--- config.mk ---
export PLATFORM = ihp-sg13g2
export DESIGN_NAME = port_lane_serializer
export DESIGN_NICKNAME = d
export VERILOG_FILES = /design/src/rtl/port_lane_serializer_pkg.sv /design/src/rtl/port_lane_serializer_lane_extract.sv /design/src/rtl/port_lane_serializer.sv
export SDC_FILE = /design/constraint.sdc
export NUM_CORES = 1
export LEC_CHECK = 0
export BUFFER_PORTS_ARGS = -buffer_cell sg13g2_buf_4
export CORE_AREA = 18 18 81 84
export CTS_CLUSTER_SIZE = 6
export DETAILED_ROUTE_END_ITERATION = 7
export DIE_AREA = 0 0 99 102
export PLACE_DENSITY = 0.75
export SLEW_MARGIN = 0
export SYNTH_ARGS = -nofsm -noshare
export SYNTH_HDL_FRONTEND = slang
export SYNTH_HIERARCHICAL = 1
export SYNTH_SLANG_ARGS = --single-unit
--- constraint.sdc ---
create_clock -name clk -period 2.3 [get_ports clk]
set_clock_uncertainty 0.15 [all_clocks]
set_input_delay 0.69 -clock clk [delete_from_list [all_inputs] [get_ports clk]]
set_output_delay 0.69 -clock clk [all_outputs]
set_load 0.005 [all_outputs]
--- src/rtl/port_lane_serializer_pkg.sv ---
// Shared types and helpers for the lane serializer: FSM state, index sizing
// and the lane extension rule.
package port_lane_pkg;

    typedef enum logic [0:0] {
        IDLE  = 1'b0,
        SHIFT = 1'b1
    } state_e;

    localparam int unsigned EXT_W = 64;

    function automatic int unsigned idx_w(input int unsigned n);
        return (n <= 1) ? 1 : $clog2(n);
    endfunction

    // Lane arrives zero-padded to EXT_W; caller truncates the result to its output width.
    function automatic logic [EXT_W-1:0] lane_ext(input logic [EXT_W-1:0] lane,
                                                  input int unsigned       lane_w,
                                                  input logic              signed_en);
        logic [EXT_W-1:0] keep;
        logic [5:0]       top;
        keep = (lane_w >= EXT_W) ? '1 : ((EXT_W'(1) << lane_w) - EXT_W'(1));
        top  = 6'(lane_w - 1);
        if (signed_en && lane[top]) begin
            return lane | ~keep;
        end
        return lane & keep;
    endfunction

endpackage

--- src/rtl/port_lane_serializer_lane_extract.sv ---
// Combinational lane select plus sign/zero extension; registered by the parent.
module lane_extract
    import port_lane_pkg::*;
#(
    parameter int IN_W   = 8,
    parameter int LANE_W = 4,
    parameter int OUT_W  = 8,
    parameter int SIGNED = 0,
    parameter int IDX_W  = 1
) (
    input  logic [IN_W-1:0]  word,
    input  logic [IDX_W-1:0] lane_sel,
    output logic [OUT_W-1:0] lane_out
);

    logic [LANE_W-1:0] lane_bits;

    always_comb begin
        lane_bits = LANE_W'(word >> (int'(lane_sel) * LANE_W));
        lane_out  = OUT_W'(lane_ext(EXT_W'(lane_bits), LANE_W, SIGNED != 0));
    end

endmodule

--- src/rtl/port_lane_serializer.sv ---
// Splits each accepted IN_W-bit word into NLANES registered lane beats,
// with per-word beat order and sign/zero extension to OUT_W.
module port_lane_serializer
    import port_lane_pkg::*;
#(
    parameter  int IN_W   = 8,
    parameter  int LANE_W = 4,
    parameter  int OUT_W  = 8,
    parameter  int SIGNED = 0,
    localparam int NLANES = IN_W / LANE_W,
    localparam int IDX_W  = idx_w(NLANES)
) (
    input  logic             clk,
    input  logic             rst,
    input  logic             s_valid,
    output logic             s_ready,
    input  logic [IN_W-1:0]  s_data,
    input  logic             s_msb_first,
    output logic             m_valid,
    input  logic             m_ready,
    output logic [OUT_W-1:0] m_data,
    output logic [IDX_W-1:0] m_idx,
    output logic             m_last
);

    if (IN_W % LANE_W != 0) begin : g_bad_in_w
        $error("port_lane_serializer: IN_W must be a multiple of LANE_W");
    end
    if (OUT_W < LANE_W) begin : g_bad_out_w
        $error("port_lane_serializer: OUT_W must be at least LANE_W");
    end

    localparam logic [IDX_W-1:0] LAST_BEAT = IDX_W'(NLANES - 1);

    state_e           state_q, state_d;
    logic [IN_W-1:0]  word_q, word_d;
    logic             msb_first_q, msb_first_d;
    logic [IDX_W-1:0] beat_q, beat_d;
    logic             m_valid_q, m_valid_d;
    logic [OUT_W-1:0] m_data_q, m_data_d;
    logic [IDX_W-1:0] m_idx_q, m_idx_d;
    logic             m_last_q, m_last_d;

    logic             accept, advance, done;
    logic [IN_W-1:0]  ext_word;
    logic             ext_msb;
    logic [IDX_W-1:0] ext_lane;
    logic [OUT_W-1:0] ext_data;

    // A newly accepted word feeds the extractor directly so its first beat
    // lands in the output register on the very next edge.
    lane_extract #(
        .IN_W  (IN_W),
        .LANE_W(LANE_W),
        .OUT_W (OUT_W),
        .SIGNED(SIGNED),
        .IDX_W (IDX_W)
    ) u_lane_extract (
        .word    (ext_word),
        .lane_sel(ext_lane),
        .lane_out(ext_data)
    );

    always_comb begin
        s_ready = 1'b0;
        if (!rst) begin
            s_ready = (state_q == IDLE) || (m_valid_q && m_last_q && m_ready);
        end
        accept  = s_valid && s_ready;
        advance = (state_q == SHIFT) && m_valid_q && m_ready && !m_last_q;
        done    = (state_q == SHIFT) && m_valid_q && m_ready && m_last_q;

        ext_word = accept ? s_data : word_q;
        ext_msb  = accept ? s_msb_first : msb_first_q;
        beat_d   = accept ? '0 : (advance ? beat_q + 1'b1 : beat_q);
        ext_lane = ext_msb ? LAST_BEAT - beat_d : beat_d;

        state_d     = state_q;
        word_d      = word_q;
        msb_first_d = msb_first_q;
        m_valid_d   = m_valid_q;
        m_data_d    = m_data_q;
        m_idx_d     = m_idx_q;
        m_last_d    = m_last_q;

        if (accept) begin
            state_d     = SHIFT;
            word_d      = s_data;
            msb_first_d = s_msb_first;
            m_valid_d   = 1'b1;
            m_data_d    = ext_data;
            m_idx_d     = ext_lane;
            m_last_d    = (beat_d == LAST_BEAT);
        end else if (advance) begin
            m_data_d = ext_data;
            m_idx_d  = ext_lane;
            m_last_d = (beat_d == LAST_BEAT);
        end else if (done) begin
            state_d   = IDLE;
            m_valid_d = 1'b0;
        end
    end

    always_ff @(posedge clk or posedge rst) begin
        if (rst) begin
            state_q     <= IDLE;
            word_q      <= '0;
            msb_first_q <= 1'b0;
            beat_q      <= '0;
            m_valid_q   <= 1'b0;
            m_data_q    <= '0;
            m_idx_q     <= '0;
            m_last_q    <= 1'b0;
        end else begin
            state_q     <= state_d;
            word_q      <= word_d;
            msb_first_q <= msb_first_d;
            beat_q      <= beat_d;
            m_valid_q   <= m_valid_d;
            m_data_q    <= m_data_d;
            m_idx_q     <= m_idx_d;
            m_last_q    <= m_last_d;
        end
    end

    assign m_valid = m_valid_q;
    assign m_data  = m_data_q;
    assign m_idx   = m_idx_q;
    assign m_last  = m_last_q;

endmodule

--- ihp-sg13g2_excerpts/config.mk ---
# Excerpt of ihp-sg13g2/config.mk
# A value set with ?= is a default, which the design's own settings replace.
export DONT_USE_CELLS += \
sg13g2_lgcp_1 \
sg13g2_sighold \
sg13g2_slgcp_1 \
sg13g2_dfrbp_2
export IO_PLACER_V ?= Metal2
export IO_PLACER_H ?= Metal3
export MIN_ROUTING_LAYER    ?= Metal2
export MAX_ROUTING_LAYER    ?= Metal5
--- ihp-sg13g2_excerpts/tech.lef ---
# Excerpt of ihp-sg13g2/lef/sg13g2_tech.lef
LAYER Metal1
  TYPE ROUTING ;
  DIRECTION HORIZONTAL ;
  PITCH 0.42 ;
  WIDTH 0.16 ;
END Metal1
LAYER Metal2
  TYPE ROUTING ;
  DIRECTION VERTICAL ;
  PITCH 0.48 ;
  WIDTH 0.20 ;
END Metal2
LAYER Metal3
  TYPE ROUTING ;
  DIRECTION HORIZONTAL ;
  PITCH 0.42 ;
  WIDTH 0.20 ;
END Metal3
LAYER Metal4
  TYPE ROUTING ;
  DIRECTION VERTICAL ;
  PITCH 0.48 ;
  WIDTH 0.20 ;
END Metal4
LAYER Metal5
  TYPE ROUTING ;
  DIRECTION HORIZONTAL ;
  PITCH 0.42 ;
  WIDTH 0.20 ;
END Metal5
# Excerpt of ihp-sg13g2/lef/sg13g2_stdcell.lef
SITE CoreSite
  CLASS CORE ;
  SIZE 0.48 BY 3.78 ;
END CoreSite
--- ihp-sg13g2_excerpts/setRC.tcl ---
# Excerpt of ihp-sg13g2/setRC.tcl
# Resistance in kohm and capacitance in pF, per um of wire. Final timing uses extracted values instead.
set_layer_rc -layer Metal2 -resistance 2.53519E-03 -capacitance 1.69121E-04
set_layer_rc -layer Metal3 -resistance 1.54329E-03 -capacitance 1.82832E-04
set_layer_rc -layer Metal4 -resistance 6.31424E-04 -capacitance 1.66454E-04
set_layer_rc -layer Metal5 -resistance 6.84051E-04 -capacitance 8.57431E-05
set_wire_rc -signal -resistance 2.07259E-03 -capacitance 1.73072E-04
set_wire_rc -clock -resistance 2.48603E-03 -capacitance 1.44812E-04
--- ihp-sg13g2_excerpts/cells.lib ---
/* Parts of the Liberty data used for synthesis and timing (excerpt, values as in the source).
   Cells: for some kinds of gate, the type with the most total area after synthesis of the first
   run. Some cells of the worst setup path after synthesis of the first run are included. Delay
   tables are given for some arcs of that path, cut to the rows and columns near its slews and
   loads. Everything else is left out. */
/* ihp-sg13g2/lib/sg13g2_stdcell_typ_1p20V_25C.lib */
library (sg13g2_stdcell_typ_1p20V_25C) {
  delay_model : table_lookup;
  capacitive_load_unit (1,pf);
  leakage_power_unit : "1pW";
  time_unit : "1ns";
  voltage_unit : "1V";
  input_threshold_pct_fall : 50;
  input_threshold_pct_rise : 50;
  nom_temperature : 25;
  nom_voltage : 1.2;
  output_threshold_pct_fall : 50;
  output_threshold_pct_rise : 50;
  slew_lower_threshold_pct_fall : 20;
  slew_lower_threshold_pct_rise : 20;
  slew_upper_threshold_pct_fall : 80;
  slew_upper_threshold_pct_rise : 80;
  operating_conditions (sg13g2_stdcell_typ_1p20V_25C) {
    process : 1;
    temperature : 25;
    voltage : 1.2;
  }
  lu_table_template (TIMING_DELAY_7x7ds1) {
    variable_1 : input_net_transition;
    variable_2 : total_output_net_capacitance;
  }
  cell (sg13g2_a21oi_1) {
    area : 9.072;
    pin (Y) {
      direction : "output";
      function : "!((A1*A2)+B1)";
      timing () {
        related_pin : "A2";
        timing_sense : negative_unate;
        timing_type : combinational;
        cell_rise (TIMING_DELAY_7x7ds1) {
          index_1 ("0.0966, 0.174, 0.3294");
          index_2 ("0.001, 0.0234, 0.039");
          values ( \
            "0.0831245, 0.219637, 0.310125", \
            "0.100136, 0.247476, 0.338835", \
            "0.12236, 0.296557, 0.393826" \
          );
        }
      }
    }
    pin (A1) {
      direction : "input";
      capacitance : 0.00301392;
      rise_capacitance : 0.00298592;
      fall_capacitance : 0.00304192;
    }
    pin (A2) {
      direction : "input";
      capacitance : 0.00304949;
      rise_capacitance : 0.00309582;
      fall_capacitance : 0.00300316;
    }
    pin (B1) {
      direction : "input";
      capacitance : 0.00287829;
      rise_capacitance : 0.0029488;
      fall_capacitance : 0.00280779;
    }
  }
  cell (sg13g2_buf_1) {
    area : 7.2576;
    cell_leakage_power : 110.317;
    pin (X) {
      direction : "output";
      function : "A";
    }
    pin (A) {
      direction : "input";
      capacitance : 0.00226339;
      rise_capacitance : 0.00229273;
      fall_capacitance : 0.00223405;
    }
  }
  cell (sg13g2_dfrbpq_1) {
    area : 48.9888;
    cell_leakage_power : 510.516;
    pin (Q) {
      direction : "output";
      function : "IQ";
    }
    pin (CLK) {
      direction : "input";
      capacitance : 0.00276968;
      rise_capacitance : 0.00296935;
      fall_capacitance : 0.00253673;
    }
    pin (D) {
      direction : "input";
      capacitance : 0.00141962;
      rise_capacitance : 0.00140953;
      fall_capacitance : 0.00142972;
    }
    pin (RESET_B) {
      direction : "input";
      capacitance : 0.00508666;
      rise_capacitance : 0.00509659;
      fall_capacitance : 0.00507838;
    }
    ff (IQ,IQN) {
      clear : "RESET_B'";
      clocked_on : "CLK";
      next_state : "D";
    }
  }
  cell (sg13g2_mux2_1) {
    area : 18.144;
    cell_leakage_power : 246.339;
    pin (X) {
      direction : "output";
      function : "(!S*A0)+(S*A1)";
    }
    pin (A0) {
      direction : "input";
      capacitance : 0.00278055;
      rise_capacitance : 0.00282301;
      fall_capacitance : 0.00273808;
    }
    pin (A1) {
      direction : "input";
      capacitance : 0.00288461;
      rise_capacitance : 0.0029269;
      fall_capacitance : 0.00284232;
    }
    pin (S) {
      direction : "input";
      capacitance : 0.00505031;
      rise_capacitance : 0.00509659;
      fall_capacitance : 0.00500403;
    }
  }
  cell (sg13g2_nand2_1) {
    area : 7.2576;
    pin (Y) {
      direction : "output";
      function : "!(A*B)";
      timing () {
        related_pin : "B";
        timing_sense : negative_unate;
        timing_type : combinational;
        cell_fall (TIMING_DELAY_7x7ds1) {
          index_1 ("0.0186, 0.0966");
          index_2 ("0.001, 0.0234, 0.039");
          values ( \
            "0.0350609, 0.128175, 0.191859", \
            "0.0596944, 0.16506, 0.229528" \
          );
        }
      }
    }
    pin (A) {
      direction : "input";
      capacitance : 0.00288593;
      rise_capacitance : 0.00292764;
      fall_capacitance : 0.00284422;
    }
    pin (B) {
      direction : "input";
      capacitance : 0.00297812;
      rise_capacitance : 0.00309603;
      fall_capacitance : 0.0028602;
    }
  }
  cell (sg13g2_xor2_1) {
    area : 14.5152;
    cell_leakage_power : 184.817;
    pin (X) {
      direction : "output";
      function : "(A^B)";
    }
    pin (A) {
      direction : "input";
      capacitance : 0.00574527;
      rise_capacitance : 0.00581365;
      fall_capacitance : 0.00567688;
    }
    pin (B) {
      direction : "input";
      capacitance : 0.00513561;
      rise_capacitance : 0.00521677;
      fall_capacitance : 0.00505445;
    }
  }
}
== Yosys cells after proc, flatten, opt, wreduce, memory -nomap -nowiden ==
Index checks and enable logic that the tools add are counted.

* Register bits after elaboration: 21
* Latch bits: 0
* Memory bits (writable): 0
* Memory bits (read-only): 0
* Input port bits: 13
* Output and inout port bits: 12
* Word-level logic and storage cells: 38
* Memories kept: 0

* Add/sub/neg operators: 2
* Multipliers: 0
* Div/mod/pow operators: 0
* Order comparisons: 0
* Eq/ne operators: 1
* Shift-type cells: 1
* Multiplexer cells: 15
* Bitwise gates (word level): 1
* Reductions and logical operators: 11

{| class="wikitable"
|+ Operators with widths
! cell !! count
|-
| 2-to-1 mux 8 bit || 3
|-
| 2-to-1 mux 1 bit || 12
|-
| right shift 8 x 3 -> 4 bit || 1
|-
| logical AND 1 bit || 6
|-
| nonzero test 2 bit || 2
|-
| != test 2 bit (second input constant) || 1
|-
| AND reduction 2 bit || 1
|-
| adder 1 bit (second input constant) || 1
|-
| zero test 1 bit || 1
|-
| logical OR 1 bit || 1
|-
| NOT 1 bit || 1
|-
| subtractor 1 bit (first input constant) || 1
|}

== Depth between registers and ports, before layout ==
Gate-level depths: netlist of the first run.

* Depth after elaboration: 11
* Mapped depth: 6

== Cells and area by module ==
Netlist of the first run, hierarchy kept.

{| class="wikitable"
|+ Modules (own cells, without submodules)
! module !! times used !! cells an instance !! area each (um^2) !! seq. area each (um^2)
|-
| port_lane_serializer || 1 || 61 || 1613.0 || 1028.8
|-
| lane_extract || 1 || 9 || 108.9 || 0.0
|}

== Worst setup path before layout of the first run ==
No wires, ideal clock.

* Kind: input port to output port
* Start point: input port m_ready
* End point: output port s_ready
* Arrival time: 882 ps
* Slack: 578 ps
* Stages: 2
* Path buffers: 0
* Cell sequence: nand2_1 -> a21oi_1

* Cells in the longest elaborated chain, start to end: 3

{| class="wikitable"
|+ Ends and longest elaborated chain
! what !! RTL line !! source
|-
| start: declaration || port_lane_serializer.sv:20 || <nowiki>input logic m_ready,</nowiki>
|-
| logical AND 1 bit || port_lane_serializer.sv:67 || <nowiki>s_ready = (state_q == IDLE) || (m_valid_q && m_last_q && m_ready);</nowiki>
|-
| logical OR 1 bit || port_lane_serializer.sv:67 ||
|-
| 2-to-1 mux 1 bit || port_lane_serializer.sv:66 || <nowiki>if (!rst) begin</nowiki>
|-
| end: declaration || port_lane_serializer.sv:16 || <nowiki>output logic s_ready,</nowiki>
|}

No other way between the ends.

== Final worst setup path of the first run ==
Same ends and word-level chain as after synthesis.

== Cells and area after synthesis of the first run, for the excerpt's cell types ==
{| class="wikitable"
|+ Instances and area
! cell !! count !! area (um^2)
|-
| dfrbpq_1 || 21 || 1028.8
|-
| mux2_1 || 24 || 435.5
|-
| buf_1 || 4 || 29.0
|-
| xor2_1 || 2 || 29.0
|-
| a21oi_1 || 1 || 9.1
|-
| nand2_1 || 1 || 7.3
|-
| types not in the excerpt (13) || 17 || 183.2
|-
| all cells || 70 || 1721.8
|}

== Worst setup path after synthesis of the first run, arc by arc ==
No wires, ideal clock.

* Kind: input port to output port
* Input arrival: 0.6900 ns

{| class="wikitable"
|+ Arcs
! cell !! pins !! edges !! slew at the input (ns) !! fanout !! output load (pF) !! arc delay (ns) !! arrival at the output (ns)
|-
| nand2_1 || B->Y || rise->fall || 0.0000 || 4 || 0.0145 || 0.0836 || 0.7736
|-
| a21oi_1 || A2->Y || fall->rise || 0.0989 || 1 || 0.0050 || 0.1081 || 0.8817
|}

* Arrival time: 0.8817 ns
* Required time: 1.4600 ns
* Slack: 0.5783 ns

==> results of run 1 <==
[power groups by stage]
stage,clock network (mW),logic (mW),registers [mW]
4_1_cts,0.129,0.490,0.816
3_5_place_dp,0,0.488,0.822
3_3_place_gp,0,0.478,0.817
2_1_floorplan,0,0.323,0.803
5_1_grt,0.143,0.521,0.830
6_report,0.125,0.475,0.812
[area by class of cell]
type,instances,area (µm²)
fill,223,1900
multi-input combinational,39,602
clock inverter,3,16.3
inverter,3,16.3
timing repair buffer,27,370
tie,4,29.0
sequential,21,1030
clock buffer,5,45.4
[Yosys cell counts]
master    number
nor2_1         1
nand3b_1       1
and2_1         1
a21oi_1        1
a22oi_1        1
dfrbpq_1      21
inv_1          3
tielo          1
buf_1          4
nand2b_1       2
buf_8          1
o21ai_1        1
xnor2_1        1
nand2_1        1
buf_4          1
a21o_1         2
xor2_1         2
a21oi_2        1
mux2_1        24
[kinds of logic (layout without fill, tap and decap cells)]
kind of cell / Yosys count / count (layout) / synth area share
multiplexers: 24 / 24 / 0.253
flip-flops: 21 / 21 / 0.597
buffers and inverters: 9 / 38 / 0.0485
AO/OA/AOI/OAI: 6 / 6 / 0.0400
AND/OR/NAND/NOR: 6 / 6 / 0.0316
XOR/XNOR: 3 / 3 / 0.0253
other: 1 / 4 / 0.00422
[path summary, 6_finish.rpt]
path / end / cells past startpoint / slack (ps)
max reg2reg: m_data[2]$_DFFE_PP0P_ / 6 / 840
min: m_data[3]$_DFFE_PP0P_ / 1 / 180
max: s_ready / 4 / 370
max in group asynchronous: m_valid$_DFFE_PP0P_ / 3 / 1020
min reg2reg: m_data[3]$_DFFE_PP0P_ / 1 / 180
min in group asynchronous: m_data[5]$_DFFE_PP0P_ / 2 / 680
[worst max-delay path: cells and delay by family]
family / cells / cell delay (ps)
simple gates: 1 / 110
compound gates: 1 / 110
buf+inv: 2 / 180
[state kept, by name (all words and copies together) (netlist names)]
register / cells
m_valid: 1
m_data: 8
word_q: 8
m_last: 1
msb_first_q: 1
m_idx: 1
beat_q: 1
[per-layer routing]
metal,share of wire,routed length (µm),global-route usage
Metal5,0,0,0
Metal4,0.00075,2,0
Metal3,0.50,1320,0.0725
Metal2,0.50,1340,0.0950
==> out/qor.csv, run 1 <==
metric,value,unit
synth_area,1720,µm²
synth_cell_types,19,
p_sw,0.294,mW
pre_cts_slack,328,ps
ctsRootBufferMaster,buf_2,
syn_inst,70,
switching_share,0.208,
finalWorstSetupSlack,370,ps
slowest_stage,nand2_1,
tritoncts,built,
fmax,518,MHz
powerDensity,670,nW/µm²
dpl.hpwl,2100,µm
synth.avg_cell_area,24.6,µm²
synth_top_area_frac,0.597,
cts_buffers,5,
cp-start-kind,input port,
antenna_found_initial,0,
rsz0062_at_grt,no,
vdd_ir_drop_max,3.24,mV
synth-seq-area-share,0.597,
p_int,1.12,mW
cp-startpoint,m_ready,
drive_above_1_share,0.294,
dieWidth,99,µm
grt_max_degree,9,
portBuffers,24,
final_cell_mix,"24 x mux2_1, 24 x buf_4, 21 x dfrbpq_1",
syn2layout_area_growth,22.4,%
placed_area,2050,µm²
grt_pass1_vias,667,
path_cells,"buf_4, nand2_1, a21oi_1, buf_4",
cp_data_required_time,1460,ps
routed_wl,2660,µm
cp_common_cell,buf_4,
min-delay-start,m_data[3]$_DFFE_PP0P_,
crit_fanout,4,
vias,573,
initial_core_util,0.429,
criticalPathCategory,in2out,
dp_cells,94,
drt_pass1_iterations,3,
final.setup.tns,0,ps
tightest_slew,486,ps
path_clk_slew,60,ps
wl_per_cell,26.1,µm
finalNonFillerCells,102,
drc,0,
insertion_delay,190,ps
hold_viol,0,
die_y,102,µm
status,completed,
worstPathArrival,1090,ps
grt_pass1_wl,4330,µm
maxSlewViolCount,0,
ctsLongestPathBuffers,2,
slew_headroom,0.806,
place_congestion,0.523,
viasPerCell,5.62,
finalPower,1.41,mW
num_tap_cells,0,
fin_util,0.526,
ys_ff_latch,21,
yosys-top-cells-area,"dfrbpq_1 60%, mux2_1 25%, buf_1 1.7%",
crit_path_end_kind,output pin,
cpPeakStageDelay,110,ps
yosysTopAreaCell,dfrbpq_1,
final_area,2110,µm²
antenna_cells,0,
grt_use_total,0.0414,
drtIter0Drc,47,
row_count,17,
cts_max_level,2,
p_leak,133,nW
dieArea,10100,µm²
holdCritPathClass,reg2reg,
io_pins,25,
fin_nets,114,
seqPwrFrac,0.575,
cts_setup_buffers,0,
clkPwrFrac,0.089,
core,4010,µm²
postCtsHoldBufs,0,
finalSetupViolCount,0,
post-route-period-util,0.839,
detail-route-antenna-nets,0,
fin_crit,1930,ps
fanout_violations,0,
timing.hold.ws,178,ps
yosysWarnings,4,
grt-ovfl-total,0,
numClockSinks,21,
r2r_start,m_last$_DFFE_PP0P_,
comb_power_share,0.337,
cts_resized,0,
maxCapViolCount,0,
(Power assumes the default switching activity.)
==> run 2, diff against run 1 <==
clock period = 1.99 ns   (was 2.3 ns; I/O delays follow)
==> out/qor.csv, run 2 (synthesis gave the netlist of run 1 again) <==
metric,value,unit
status,completed,
holdCritPathClass,reg2reg,
grt_max_degree,9,
cts_setup_buffers,0,
crit_fanout,4,
timing.hold.ws,178,ps
criticalPathCategory,in2out,
post-route-period-util,0.879,
num_tap_cells,0,
cts_resized,0,
insertion_delay,200,ps
fin_nets,116,
grt-ovfl-total,0,
fmax,571,MHz
pre_cts_slack,196,ps
postCtsHoldBufs,0,
routed_wl,2680,µm
path_clk_slew,60,ps
viasPerCell,5.53,
drc,0,
fin_crit,1750,ps
fanout_violations,0,
finalSetupViolCount,0,
grt_pass1_vias,678,
p_leak,131,nW
wl_per_cell,25.8,µm
dp_cells,96,
ctsLongestPathBuffers,2,
dieArea,10100,µm²
cts_buffers,5,
place_congestion,0.521,
slew_headroom,0.910,
io_pins,25,
initial_core_util,0.429,
grt_pass1_wl,4410,µm
fill_cells,227,
finalWorstSetupSlack,240,ps
detail-route-antenna-nets,0,
core,4010,µm²
dieWidth,99,µm
cts_max_level,2,
dpl.hpwl,2100,µm
syn2layout_area_growth,23.7,%
final.setup.tns,0,ps
tritoncts,built,
portBuffers,24,
finalPower,1.64,mW
powerDensity,771,nW/µm²
rsz0062_at_grt,no,
grt_use_total,0.0421,
vias,575,
crit_path_end_kind,output pin,
cp_data_required_time,1240,ps
tightest_slew,226,ps
ctsRootBufferMaster,buf_2,
cp-start-kind,input port,
vdd_ir_drop_max,4.44,mV
final_cell_mix,"25 x buf_4, 24 x mux2_1, 21 x dfrbpq_1",
row_count,17,
maxSlewViolCount,0,
worstPathArrival,1000,ps
drtIter0Drc,36,
numClockSinks,21,
hold_viol,0,
final_common_cell,buf_4,
antenna_found_initial,0,
drive_above_1_share,0.298,
drt_pass1_iterations,4,
antenna_cells,0,
maxCapViolCount,0,
finalNonFillerCells,104,
die_y,102,µm
run 2: changes by cell type in the layout (fill, tap and decap cells not counted):
cell / change
buf_1: +1
buf_4: +1
run 2: final timing paths:
kind,from,end,slack [ps],depth (start not counted)
max in group asynchronous,rst,m_data[3]$_DFFE_PP0P_,790,3
min reg2reg,m_data[7]$_DFFE_PP0P_,m_data[7]$_DFFE_PP0P_,180,1
max,m_ready,s_ready,240,4
max reg2reg,m_valid$_DFFE_PP0P_,m_data[3]$_DFFE_PP0P_,550,5
min in group asynchronous,rst,m_valid$_DFFE_PP0P_,610,2
min,m_data[7]$_DFFE_PP0P_,m_data[7]$_DFFE_PP0P_,180,1
run 2: power breakdown:
group | internal (mW) | total, mW | switching (mW)
clock | 0.0547 | 0.146 | 0.0913
sequential | 0.861 | 0.936 | 0.0754
combinational | 0.382 | 0.560 | 0.178
run 2: worst max-delay path: stages:
cell and delay, ps:
buf_4 70, nand2_1 110, a21oi_1 110, buf_4 110
run 2: layout make-up:
cell class | count | area [µm²] | area share
flip-flops and latches | 21 | 1030 | 0.483
repair buffers | 29 | 392 | 0.184
clock inverters | 3 | 16.3 | 0.00767
multi-input cells | 39 | 602 | 0.283
clock buffers | 5 | 45.4 | 0.0213
tie cells | 4 | 29.0 | 0.0136
inverters | 3 | 16.3 | 0.00767
run 2: metal layers:
metal | global-route usage | wire length [µm] | vias to the layer above
Metal5 | 0 | 0 | -
Metal4 | 0 | 13 | 0
Metal3 | 0.0717 | 1300 | 6
Metal2 | 0.0992 | 1370 | 252
Metal1 | - | - | 317
run 2: metrics by stage:
stage	util	area, µm²
6_report	0.531	2130
2_1_floorplan	-	1740
3_3_place_gp	0.516	2070
3_5_place_dp	0.516	2070
4_1_cts	0.531	2130
5_1_grt	0.531	2130
==> run 3, diff against run 2 <==
RECOVER_POWER = 100   (was not set)
==> out/qor.csv, run 3 (synthesis gave the netlist of run 1 again) <==
metric,value,unit
status,completed,
r2r_start,m_last$_DFFE_PP0P_,
cts_max_level,2,
antenna_found_initial,0,
holdCritPathClass,reg2reg,
postCtsHoldBufs,0,
multi_input_comb_area,597,µm²
cpPeakStageDelay,210,ps
hold_viol,0,
p_int,1.28,mW
worst-path-stages,3,
initial_core_util,0.429,
fill_cells,229,
finalNonFillerCells,104,
vias,582,
slowest_stage,dlygate4sd2_1,
dieArea,10100,µm²
portBuffers,24,
num_tap_cells,0,
final_common_cell,mux2_1,
io_pins,25,
cp_data_required_time,1240,ps
powerDensity,757,nW/µm²
crit_path_end_kind,output pin,
routed_wl,2700,µm
p_leak,129,nW
detail-route-antenna-nets,0,
place_congestion,0.521,
criticalPathCategory,in2out,
path_clk_slew,60,ps
crit_fanout,3,
grt-ovfl-total,0,
cts_resized,0,
clkPwrFrac,0.090,
dp_cells,96,
seqPwrFrac,0.575,
grt_pass1_wl,4410,µm
vdd_ir_drop_max,4.34,mV
min-delay-start,m_data[7]$_DFFE_PP0P_,
maxCapViolCount,0,
maxSlewViolCount,0,
numClockSinks,21,
worstPathArrival,1080,ps
fin_nets,116,
drive_above_1_share,0.163,
drt_pass1_iterations,4,
cp_common_cell,dlygate4sd2_1,
drc,0,
die_y,102,µm
switching_share,0.206,
final_cell_mix,"24 x mux2_1, 21 x dfrbpq_1, 13 x dlygate4sd2_1",
post-route-period-util,0.917,
row_count,17,
fmax,548,MHz
cp-startpoint,rst,
cts_buffers,5,
core,4010,µm²
syn2layout_area_growth,23.4,%
drtIter0Drc,46,
wl_per_cell,25.9,µm
grt_use_total,0.0421,
viasPerCell,5.60,
tritoncts,built,
cts_setup_buffers,0,
dpl.hpwl,2100,µm
p_sw,0.332,mW
r2r_cells,6,
ctsLongestPathBuffers,2,
path_cells,"dlygate4sd2_1, a21oi_1, dlygate4sd2_1",
tightest_slew,223,ps
rsz0062_at_grt,no,
ctsRootBufferMaster,buf_2,
final.setup.tns,0,ps
finalSetupViolCount,0,
whs_path_depth,1,
fin_crit,1830,ps
insertion_delay,200,ps
antenna_cells,0,
dieWidth,99,µm
cp_top_family,buffers and inverters,
comb_power_share,0.335,
fanout_violations,0,
seq_area,1030,µm²
grt_max_degree,9,
path_buf_inv,2,
cp-start-kind,input port,
slew_headroom,0.911,
grt_pass1_vias,678,
run 3: changes by cell type in the layout (fill, tap and decap cells not counted), sizes merged:
| cell | before | now |
|---|---|---|
| buf | 34 | 21 |
| dlygate4sd2 | 0 | 13 |
run 3: power groups by stage:
stage / combinational, mW / sequential, mW / clock [mW]
floorplan: 0.373 / 0.928 / 0
global placement: 0.558 / 0.944 / 0
detailed placement: 0.569 / 0.946 / 0
CTS: 0.571 / 0.939 / 0.151
global route: 0.595 / 0.943 / 0.167
finish: 0.539 / 0.925 / 0.145
run 3: worst paths after layout:
check                      slack (ps)                     to
max                               160                s_ready
min                               170  m_data[7]$_DFFE_PP0P_
max reg2reg                       570  m_data[3]$_DFFE_PP0P_
min reg2reg                       170  m_data[7]$_DFFE_PP0P_
max in group asynchronous         630  m_data[3]$_DFFE_PP0P_
min in group asynchronous         770    m_valid$_DFFE_PP0P_
run 3: stage by stage:
stage	setup WS (ps)	util	hold slack, ps	area [µm²]	power, mW
4_1_cts	244	0.531	182	2130	1.66
5_1_grt	112	0.530	191	2120	1.71
6_report	164	0.530	169	2120	1.61
3_3_place_gp	239	0.516	162	2070	1.50
3_5_place_dp	196	0.516	163	2070	1.52
2_1_floorplan	395	-	150	1740	1.30
run 3: area by class of cell:
type                       count  share of cell area
clock buffer                   5              0.0213
clock inverter                 3             0.00769
inverter                       3             0.00769
multi-input combinational     39               0.281
sequential                    21               0.484
tie                            4              0.0137
timing repair buffer          29               0.184
run 3: per-layer routing:
metal	track usage	wire length, µm
Metal2	0.0992	1330
Metal5	0	0
Metal4	0	46
Metal3	0.0717	1320
